## src/rtl/color_changer_pkg.sv

```systemverilog
// Shared constants and the keypad position-to-hex map for the colour entry block.
package color_changer_pkg;

  localparam int NUM_DIGITS = 6;
  localparam int COLOR_W    = 24;
  localparam int NIBBLE_W   = 4;
  localparam int COUNT_W    = 3;

  // Row-major map indexed by {row, col}.
  function automatic logic [NIBBLE_W-1:0] key_to_nibble(input logic [3:0] key);
    logic [NIBBLE_W-1:0] nibble;
    // NOTE: the default arm gives every input a value, so no latch is inferred.
    case (key)
      4'd0:    nibble = 4'h1;
      4'd1:    nibble = 4'h2;
      4'd2:    nibble = 4'h3;
      4'd3:    nibble = 4'hA;
      4'd4:    nibble = 4'h4;
      4'd5:    nibble = 4'h5;
      4'd6:    nibble = 4'h6;
      4'd7:    nibble = 4'hB;
      4'd8:    nibble = 4'h7;
      4'd9:    nibble = 4'h8;
      4'd10:   nibble = 4'h9;
      4'd11:   nibble = 4'hC;
      4'd12:   nibble = 4'h0;
      4'd13:   nibble = 4'hF;
      4'd14:   nibble = 4'hE;
      default: nibble = 4'hD;
    endcase
    return nibble;
  endfunction

endpackage

```

## src/rtl/color_changer_keypad_decoder.sv

```systemverilog
// Combinational 4x4 keypad decoder: {row, col} to a hex digit.
module keypad_decoder
  import color_changer_pkg::*;
(
  input  logic [1:0]          row,
  input  logic [1:0]          col,
  output logic [NIBBLE_W-1:0] nibble
);

  assign nibble = key_to_nibble({row, col});

endmodule

```

## src/rtl/color_changer.sv

```systemverilog
// Shifts six keypad digits, MS nibble first, into a 24-bit RGB colour; done when full.
module color_changer
  import color_changer_pkg::*;
(
  input  logic               clk,
  input  logic               reset,
  input  logic               button_pressed,
  input  logic [1:0]         row,
  input  logic [1:0]         col,
  output logic [COLOR_W-1:0] final_color,
  output logic               done
);

  localparam logic [COUNT_W-1:0] FULL_COUNT = COUNT_W'(NUM_DIGITS);
  localparam logic [COUNT_W-1:0] LAST_COUNT = COUNT_W'(NUM_DIGITS - 1);

  logic [COUNT_W-1:0]  count;
  logic [NIBBLE_W-1:0] nibble;

  keypad_decoder u_decoder (
    .row    (row),
    .col    (col),
    .nibble (nibble)
  );

  // NOTE: sequential state uses non-blocking assignments so every register samples pre-edge values.
  always_ff @(posedge clk) begin
    if (reset) begin
      count       <= '0;
      final_color <= '0;
      done        <= 1'b0;
    end else if (button_pressed && count < FULL_COUNT) begin
      // Constant-indexed slots keep the write mux simple for synthesis.
      for (int i = 0; i < NUM_DIGITS; i++) begin
        if (count == COUNT_W'(i)) begin
          final_color[COLOR_W-1-NIBBLE_W*i -: NIBBLE_W] <= nibble;
        end
      end
      count <= count + 1'b1;
      if (count == LAST_COUNT) begin
        done <= 1'b1;
      end
    end
  end

endmodule

```

## config.mk

```make
export PLATFORM = ihp-sg13g2
export DESIGN_NAME = color_changer
export DESIGN_NICKNAME = d
export VERILOG_FILES = /design/src/rtl/color_changer_pkg.sv /design/src/rtl/color_changer_keypad_decoder.sv /design/src/rtl/color_changer.sv
export SDC_FILE = /design/constraint.sdc
export NUM_CORES = 1
export LEC_CHECK = 0
export ABC_AREA = 1
export BUFFER_PORTS_ARGS = -buffer_cell sg13g2_buf_1
export CAP_MARGIN = 15
export CORE_MARGIN = 30
export CORE_UTILIZATION = 30
export DETAILED_ROUTE_END_ITERATION = 8
export PLACE_DENSITY = 0.59
export SLEW_MARGIN = 20
export SYNTH_ARGS = -nofsm -noshare
export SYNTH_HDL_FRONTEND = slang
export SYNTH_HIERARCHICAL = 1
export SYNTH_SLANG_ARGS = --single-unit
export TNS_END_PERCENT = 100
```

## constraint.sdc

```tcl
create_clock -name clk -period 1.1 [get_ports clk]
set_input_delay 0.22 -clock clk [delete_from_list [all_inputs] [get_ports clk]]
set_output_delay 0.22 -clock clk [all_outputs]
set_load 0.02 [all_outputs]
```

Word-level counts from Yosys, hierarchy flattened
Memory sizes are Yosys's and may differ from the RTL's. Index checks and enable logic that the tools add are counted.

$add $sub $neg: 1. Eq/ne operators: 5. Magnitude comparators: 1. Reductions and logical operators: 8.

Operators by type and width (count): AND reduction 2 bit (6); == test 3 x 2 -> 1 bit (second input constant) (2); == test 3 bit (second input constant) (2); adder 3 x 1 -> 3 bit (second input constant) (1); == test 3 x 1 -> 1 bit (second input constant) (1); logical NOT 3 bit (1); < comparator 3 bit (second input constant) (1); logical AND 1 bit (1).

Memories: 1. Memory bits (read-only): 64. Input bits: 7. Logic and storage cells: 24. Output and inout bits: 25. Bits in registers: 28.

Memories: (name not given) (depth 16, width 4, rd ports 1, clocked after Yosys merged registers in 0, write ports 0, RTL line color_changer_pkg.sv:13) `case (key)`.

Longest topological paths before layout
Gate-level depths: netlist (run 1).

Depth in word-level cells: 3. Depth in mapped cells: 9. Mapped depth without buffers: 9.

By module
The synthesis (run 1) kept the hierarchy.

Modules (own cells, without submodules): color_changer (instances 1, cells an instance 162, sequential area each 1371.7 um^2, area an instance 2487.5 um^2); keypad_decoder (instances 1, cells an instance 16, sequential area each 0.0 um^2, area an instance 139.7 um^2).

Least setup slack after synthesis (run 1)
Ideal clock, no wire load.

Path type: input to register. From: input port row[0]. To: register final_color[5]. Path buffers: 0. Stages: 7. Setup time: 0.120 ns. Setup slack: 0.312 ns. Required time: 0.980 ns. Arrival: 0.668 ns. Path through: inv_1 o21ai_1 xor2_1 inv_1 nand3_1 nand2_1 nor2_1.

Cells in the longest elaborated chain, start to end: 1.

RTL lines: start, declared (RTL line color_changer.sv:8) `input logic [1:0] row,`; memory (16 x 4 bit); net nibble[1] (RTL line color_changer.sv:18) `logic [NIBBLE_W-1:0] nibble;`; end signal, assigned by index (RTL line color_changer.sv:36) `final_color[COLOR_W-1-NIBBLE_W*i -: NIBBLE_W] <= nibble;`; end, declared (RTL line color_changer.sv:10) `output logic [COLOR_W-1:0] final_color,`.

The timed path passes the listed nets, and every way through them passes these cells. A chain may end at the register's enable or synchronous reset.

Worst setup path after layout (run 1)
From: register count[0]. To: register final_color[6].

Cells in the longest elaborated chain, start to end: 3. Elaborated cells between the ends (all ways): 4. Classes of those cells: 1 x order compare; 1 x eq/ne; 2 x reduce/logical.

RTL lines: start, declared (RTL line color_changer.sv:17) `logic [COUNT_W-1:0] count;`; start signal, assigned (RTL line color_changer.sv:39) `count <= count + 1'b1;`; < comparator 3 bit (RTL line color_changer.sv:32) `end else if (button_pressed && count < FULL_COUNT) begin`; logical AND 1 bit (RTL line color_changer.sv:32); AND reduction 2 bit (no line) *.

Every way passes the cells marked *; elsewhere a longest branch is shown, timed or not.

==> key figures, run 1 <==
Global route
  • Metal4 Use GR: 0%
  • Metal2 Track Usage GR: 6.88%
  • Initial antenna violation count: 0
  • Number of global-route vias before repair: 1,250
  • Gr ovfl total: 0
  • Grt peak-use layer: Metal2
  • Gr usage total: 2.97%
  • First-pass GRT wire length: 7730 µm
  • Largest net degree at the start of global routing: 9
  • Metal3 GRT Util: 5.15%

Logic synthesis
  • Yosys warns: 4
  • Synth Instances: around 180
  • Largest family of logic cells by synthesized area: simple AND/OR/NAND/NOR gates
  • Average cell area after synthesis: 14.8 µm²
  • Synthesized cell area: 2630 µm²
  • Register bit total from synthesis: 28
  • Yosys cell types: 20
  • Compound-gate portion of the synthesized area: 3.11%
  • Post-synthesis mux area share: 0%
  • Post-synthesis simple-gate area fraction: 36.9%
  • Xor/xnor cell area share of the yosys netlist: under 10%
  • Sequential area share after synthesis: a little over half

Pwr
  • Pwr per Cell Area: 654 nW/µm²
  • Maximum VDD drop: 10,100 µV
  • Clk network pwr share: between 10% and 20%
  • Final Total Pwr: 2050 µW
  • Pint: between 1500 and 2000 µW
  • Sequential share of power: a little over two thirds
  • Switching share of total power: 18.2%
  • Logic pwr share: 10.9%
  • P_sw: approximately 370 µW
  • Pleak: roughly 0.34 µW

Worst setup path
  • CP arrival: 0.99 ns
  • End point of the critical path: final_color[6]
  • Worst setup path category: reg -> reg
  • Crit path launch: count[0]
  • Crit path max fanout: 8
  • Setup crit end kind: register
  • Crit start category: register
  • Worst R2R Setup Slack: roughly 0.20 ns
  • Reg2reg path depth: 5
  • Worst r2r src: count[0]
  • Critical Path RT: roughly 1.2 ns
  • Worst r2r dst: final_color[6]

CTS
  • CTS tree: done
  • Num Clock Sinks: 28
  • CTS Buffer Depth: 2
  • Clock transition at path regs: approximately 0.05 ns
  • Post-CTS setup buffer count: 0
  • Worst-Skew Late Latency: 0.20 ns
  • CTS Buf Count: 5
  • H-tree levels: 2
  • Hold_buf cts: 0
  • CTS Root Cell: buf_4
  • Post-CTS resize count: 0

Drt
  • Initial drt markers: 40
  • DRC: 0
  • Post-route antenna net violation count: 0
  • Avg WL per Cell: 20.3 µm
  • Drt via density: 4.78
  • Routed wire length: 4950 µm
  • Detailed Routing Iterations Pass 1: 4
  • Vias: between 1,000 and 1,500

Placed design
  • Port buffer count: 31
  • Final Wtd Congestion: 0.496
  • DPL Wire Length: 4030 µm
  • Dpl cells: 239

Layout
  • N_diodes: 0
  • Most frequent cells in the layout: nand2_1 (42), buf_1 (34), nor2_1 (32)
  • Post-layout util: between 30% and 40%
  • Non-Filler Instances: 244
  • Final nets: between 200 and 300
  • Commonest non-fill, non-tap cell in the layout: nand2_1
  • Syn-to-layout area delta: 19.3%
  • Filler cells: 571
  • Fraction of layout cells with a size suffix above 1: about a tenth

Floorplan
  • Num rows: 24
  • Tapcell count: 0
  • Die width: 154 µm
  • Ports: 32
  • Die ar.: about 24,000 µm²
  • Die Span Y: about 150 µm
  • Starting Density: 31.1%
  • Core Box Area: 8450 µm²

STA
  • Setup TNS Final: 0 ns
  • Final period utilization: 82.1%
  • Slew margin rel.: 93.3%
  • Slew @ Worst Pin: 0.167 ns
  • Setup Skew: 0.00553 ns
  • Hold Slack: roughly 0.21 ns
  • RSZ-0062 raised after global routing: false
  • Max Clk Rate: about 1100 MHz
  • Final max-slew violation count: 0
  • Final hold vios: 0
  • Final Critical Period: 0.904 ns
  • Final Setup Violations: 0
  • Max-fanout violation count: 0

Flow run
  • Max_cap viols: 0

Status
  • Status: complete, no violations

Hold path
  • Hold Crit Class: in -> reg
area by class of cell:
type,instances,area [µm²],area share (%)
Timing Repair Buffer,38,299,9.55
Multi-Input combinational cell,132,1110,35.4
Clock buffer,5,72.6,2.32
Tie cell,28,203,6.49
Sequential cell,28,1370,43.8
Inverter,13,78.0,2.49
per-stage QoR:
stage	setup WS [ns]	instance area, µm²
after floorplan	0.312	2820
after global placement	0.0598	3060
after detailed placement	0.0326	3060
after CTS	0.196	3130
after global routing	0.131	3130
final	0.196	3130
worst max-delay path, cell delays in order (launching register included):
cell and delay, ns:
dfrbpq_1 0.26, nor2_2 0.15, buf_1 0.19, nand3_1 0.12, nand2_1 0.05, nor2_1 0.03
how the worst min path moves through the flow:
stage | slack, ns | end | depth (start not counted) | from
finish | 0.21 | done | 2 | reset
global route | 0.21 | done | 2 | reset
CTS | 0.21 | done | 2 | reset
detailed placement | 0.28 | final_color[4] | 2 | final_color[4]
global placement | 0.28 | final_color[4] | 2 | final_color[4]
floorplan | 0.27 | count[2] | 1 | reset
state kept, by name, indices dropped and copies added, names as in the netlist:
signal / count
count: 3
final_color: 24
done: 1
cell families (layout without fill, tap and decap cells):
kind of cell           after synthesis  count (layout)
AND/OR/NAND/NOR                    119             119
XOR/XNOR                             4               4
buffers and inverters               17              56
flip-flops                          28              28
AO/OA/AOI/OAI                        9               9
other                                1              28
synth_stat cells:
master | n | area (µm²)
xor2_1 | 1 | 14.5
inv_2 | 4 | 29.0
nor3_1 | 1 | 9.07
nor2b_1 | 7 | 63.5
o21ai_1 | 1 | 9.07
xnor2_1 | 3 | 43.5
a21oi_1 | 8 | 72.6
dfrbpq_1 | 28 | 1370
nand2b_1 | 8 | 72.6
buf_8 | 1 | 23.6
nand2_2 | 3 | 32.7
inv_1 | 9 | 49.0
nor2b_2 | 2 | 25.4
nand3_1 | 18 | 163
buf_4 | 2 | 29.0
nand2_1 | 42 | 305
tiehi | 1 | 7.26
buf_2 | 1 | 9.07
nor2_2 | 6 | 65.3
nor2_1 | 32 | 232
power groups by stage:
stage	clock network (µW)	logic (µW)	registers [µW]
final	380	224	1450
after detailed placement	0	227	1470
after global routing	429	253	1450
after global placement	0	226	1470
after floorplan	0	147	1480
after CTS	399	228	1450
layer usage:
metal	up-vias	wire, µm
Metal1	680	-
Metal2	481	2670
Metal3	6	2270
Metal4	0	14
Metal5	-	0
Note: power is estimated with default switching activity, not from simulation.
==> run 2: changes to the inputs <==
Settings changed: ABC_AREA 1 to 0, PLACE_DENSITY 0.59 to 0.61.
Clock period 1.1 ns to 0.8 ns, I/O delays scaled along.
==> run 2 against run 1 <==
  * Worst setup slack lost 0.17 ns
  * Final area grew 8.7%
  * Clock power is 37% higher
  * Largest power group unchanged
  * Fmax is 17% higher
  * Count of clock-buffer cells in the layout is the same
  * Critical endpoint is now final_color[11]
  * Largest cell class unchanged
  * Critical path type unchanged
==> key figures, run 2 <==
Floorplan
  • Core Box Area: 8230 µm² (-2.6%)
  • Tapcell count: 0 (unchanged)
  • Die ar.: 22,900 µm² (-3.0%)
  • Ports: 32 (unchanged)
  • Die Span Y: 151 µm (-1.5%)
  • Starting Density: 30.4% (-0.74 points)
  • Num rows: 24 (unchanged)
  • Die width: 151 µm (-1.5%)

STA
  • Slew @ Worst Pin: 0.200 ns (+0.0323 ns)
  • Slew margin rel.: 92.0% (-1.3 points)
  • Final max-slew violation count: 0 (unchanged)
  • Max Clk Rate: 1290 MHz (+17%)
  • Final hold vios: 0 (unchanged)
  • Final Setup Violations: 0 (unchanged)
  • RSZ-0062 raised after global routing: true
  • Hold Slack: 0.289 ns (+0.0767 ns)
  • Max-fanout violation count: 0 (unchanged)
  • Final period utilization: 96.7% (+15 points)
  • Setup Skew: 0.00145 ns (-0.00408 ns)
  • Final Critical Period: 0.774 ns (-0.130 ns)

CTS
  • CTS Buffer Depth: 2 (unchanged)
  • Worst-Skew Late Latency: 0.19 ns (about the same)
  • Num Clock Sinks: 28 (unchanged)
  • CTS Root Cell: buf_4
  • Clock transition at path regs: 0.05 ns (about the same)
  • H-tree levels: 2 (unchanged)
  • CTS Buf Count: 5 (unchanged)
  • CTS tree: done

Global route
  • Largest net degree at the start of global routing: 9 (unchanged)
  • Initial antenna violation count: 0 (unchanged)
  • Gr ovfl total: 0 (unchanged)
  • Number of global-route vias before repair: 1,151 (-7.9%)
  • First-pass GRT wire length: 7540 µm (-2.4%)
  • Gr usage total: 3.01% (+0.046 points)

Layout
  • Biggest register: final_color
  • Filler cells: 521 (-8.8%)
  • Max FFs per register: 24 (unchanged)
  • Syn-to-layout area delta: 36.3%
  • Biggest regs: final_color: 24 flops, count: 3 flops, done: 1 flops
  • Commonest non-fill, non-tap cell in the layout: buf_1
  • Fraction of layout cells with a size suffix above 1: 17.5% (+7.6 points)
  • N_diodes: 0 (unchanged)
  • Post-layout util: 41.4% (+4.3 points)
  • Most frequent cells in the layout: buf_1 (41), nor2b_1 (29), tiehi (28)
  • Final nets: 221 (-13%)

Drt
  • Metal4 wirelength from detailed routing: 0 µm (-100%)
  • Metal2 WL: 2580 µm (-3.4%)
  • Drt via density: 4.75 (-0.78%)
  • Post-route antenna net violation count: 0 (unchanged)
  • Avg WL per Cell: 23.4 µm (+16%)
  • Initial drt markers: 38 (-5.0%)
  • Metal3 WL post-DR: 2390 µm (+5.5%)
  • Routed wire length: 4970 µm (+0.38%)
  • Detailed Routing Iterations Pass 1: 4 (unchanged)
  • DRC: 0 (unchanged)
  • Vias: 1,006 (-14%)
  • Max layer used: Metal3

Worst setup path
  • Worst R2R Setup Slack: 0.03 ns (-0.17 ns)
  • CP arrival: 0.85 ns (-0.14 ns)
  • Max stage delay on crit path: 0.20 ns (-0.06 ns)
  • Setup crit end kind: register
  • Crit path max fanout: 3 (-5)
  • Slowest cell on crit path: dfrbpq_2
  • Critical Path RT: 0.88 ns (-0.31 ns)
  • Crit path buf inv count: 0 (-1)
  • CP Cell Sequence: nor2b_2 -> nand3_1 -> mux2_1
  • Worst setup path category: reg -> reg
  • Worst r2r src: count[0]
  • Crit start category: register
  • Worst r2r dst: final_color[11]
  • Reg2reg path depth: 3 (-2)
  • Top Family by Delay on Critical Path: simple AND/OR/NAND/NOR gates

Placed design
  • Port buffer count: 31 (unchanged)
  • DPL Wire Length: 4020 µm (-0.31%)
  • Final Wtd Congestion: 0.503 (+1.4%)

Pwr
  • Maximum VDD drop: 4450 µV (-56%)
  • Logic pwr share: 11.5% (+0.6 points)
  • Clk network pwr share: 18.6% (about the same)
  • Pint: 2350 µW (+40%)
  • Pwr per Cell Area: 822 nW/µm² (+26%)
  • Final Total Pwr: 2800 µW (+37%)
  • Switching share of total power: 16.1% (-2.1 points)
  • Pleak: 0.318 µW (-5.7%)
  • Sequential share of power: 69.9% (-0.6 points)
  • P_sw: 450 µW (+21%)

Logic synthesis
  • Sequential area share after synthesis: 54.9% (+2.7 points)
  • Yosys cell types: 19 (-5.0%)
  • Register bit total from synthesis: 28 (unchanged)
  • Average cell area after synthesis: 19.8 µm² (+34%)
  • Synth Instances: 126 (-29%)
  • Yosys warns: 4 (unchanged)
  • Post-synth top area share: 54.9% (+2.7 points)
  • Synth area leaders: dfrbpq_1 (55%), mux2_1 (20%), nor2b_1 (12%)
  • Synthesized cell area: 2500 µm² (-4.9%)
  • Top FF cell, synth: dfrbpq_1
  • Count leader, synth: nor2b_1
  • Post-synth top cells: nor2b_1 (32), dfrbpq_1 (28), mux2_1 (27)
  • Leading area contributor after synthesis: dfrbpq_1

Hold path
  • Hold Crit Depth: 2 (unchanged)
  • Hold Crit Start: done
  • Worst Hold End: done
  • Hold Crit Class: reg -> reg

Status
  • Status: complete, no violations

Flow run
  • Max_cap viols: 0 (unchanged)
run 2: cell count changes after synthesis, sizes merged, moves of 2 or more:
| cell | change |
|---|---|
| nand3 | -14 |
| nor2 | -32 |
| nand2b | -8 |
| inv | -9 |
| xnor2 | -2 |
| nor2b | +25 |
| mux2 | +27 |
| nand2 | -43 |
run 2: logic make-up (layout without fill, tap and decap cells):
| kind of cell | count (synthesis) | in the layout | share of synthesized area [%] |
|---|---|---|---|
| buf+inv | 9 | 68 | 2.54 |
| mux | 27 | 27 | 19.6 |
| other cells | 1 | 28 | 0.290 |
| compound gates | 10 | 10 | 3.85 |
| xor+xnor | 1 | 1 | 0.581 |
| simple gates | 50 | 50 | 18.2 |
| flops | 28 | 28 | 54.9 |
run 2: layout make-up:
cell class	count	area (µm²)	area share, %
multi-input combinational	88	1090	31.9
sequential	28	1380	40.4
inverter	4	21.8	0.639
timing repair buffer	59	646	19.0
tie	28	203	5.97
clock buffer	5	72.6	2.13
run 2: per-layer routing:
| metal | vias to the layer above | global-route usage [%] |
|---|---|---|
| Metal4 | 0 | 0 |
| Metal2 | 415 | 6.96 |
| Metal1 | 591 | - |
| Metal3 | 0 | 5.26 |
| Metal5 | - | 0 |
run 2: tightest hold or removal path: stages (launching register included):
cell	delay (ns)
dfrbpq_1	0.18
inv_1	0.03
a21oi_1	0.05
run 2: worst max path at each step:
| stage | startpoint | end | slack (ns) | cells after the start |
|---|---|---|---|---|
| 2_1_floorplan | count[0] | final_color[9] | 0.006 | 3 |
| 3_3_place_gp | row[0] | final_color[22] | -0.21 | 6 |
| 3_5_place_dp | row[0] | final_color[22] | -0.22 | 6 |
| 4_1_cts | col[1] | final_color[21] | 0.005 | 6 |
| 5_1_grt | count[0] | final_color[11] | -0.02 | 3 |
| 6_report | count[0] | final_color[11] | 0.03 | 3 |
run 2: timing repair:
action / CTS / global route
hold endpoints to repair: 0 / 0
endpoints found under the setup margin: 13 / 24
pin swaps: 1 / 7
setup buffers: 1 / 2
resized for setup: 3 / 14
hold buffers: 0 / 0
run 2: metrics by stage:
stage / setup WS [ns] / cells / area [µm²] / setup TNS (ns)
final: 0.0263 / 212 / 3410 / 0
after global routing: -0.0167 / 212 / 3410 / -0.0618
after CTS: 0.00480 / 210 / 3290 / 0
after detailed placement: -0.220 / 204 / 3210 / -4.42
after global placement: -0.210 / 204 / 3210 / -4.09
after floorplan: 0.00601 / 153 / 2710 / 0
run 2: power groups by stage:
| stage | clock (µW) | sequential [µW] | combinational [µW] |
|---|---|---|---|
| floorplan | 0 | 2000 | 148 |
| global placement | 0 | 1980 | 294 |
| detailed placement | 0 | 1980 | 297 |
| CTS | 542 | 1960 | 302 |
| global route | 577 | 1960 | 353 |
| finish | 520 | 1960 | 322 |
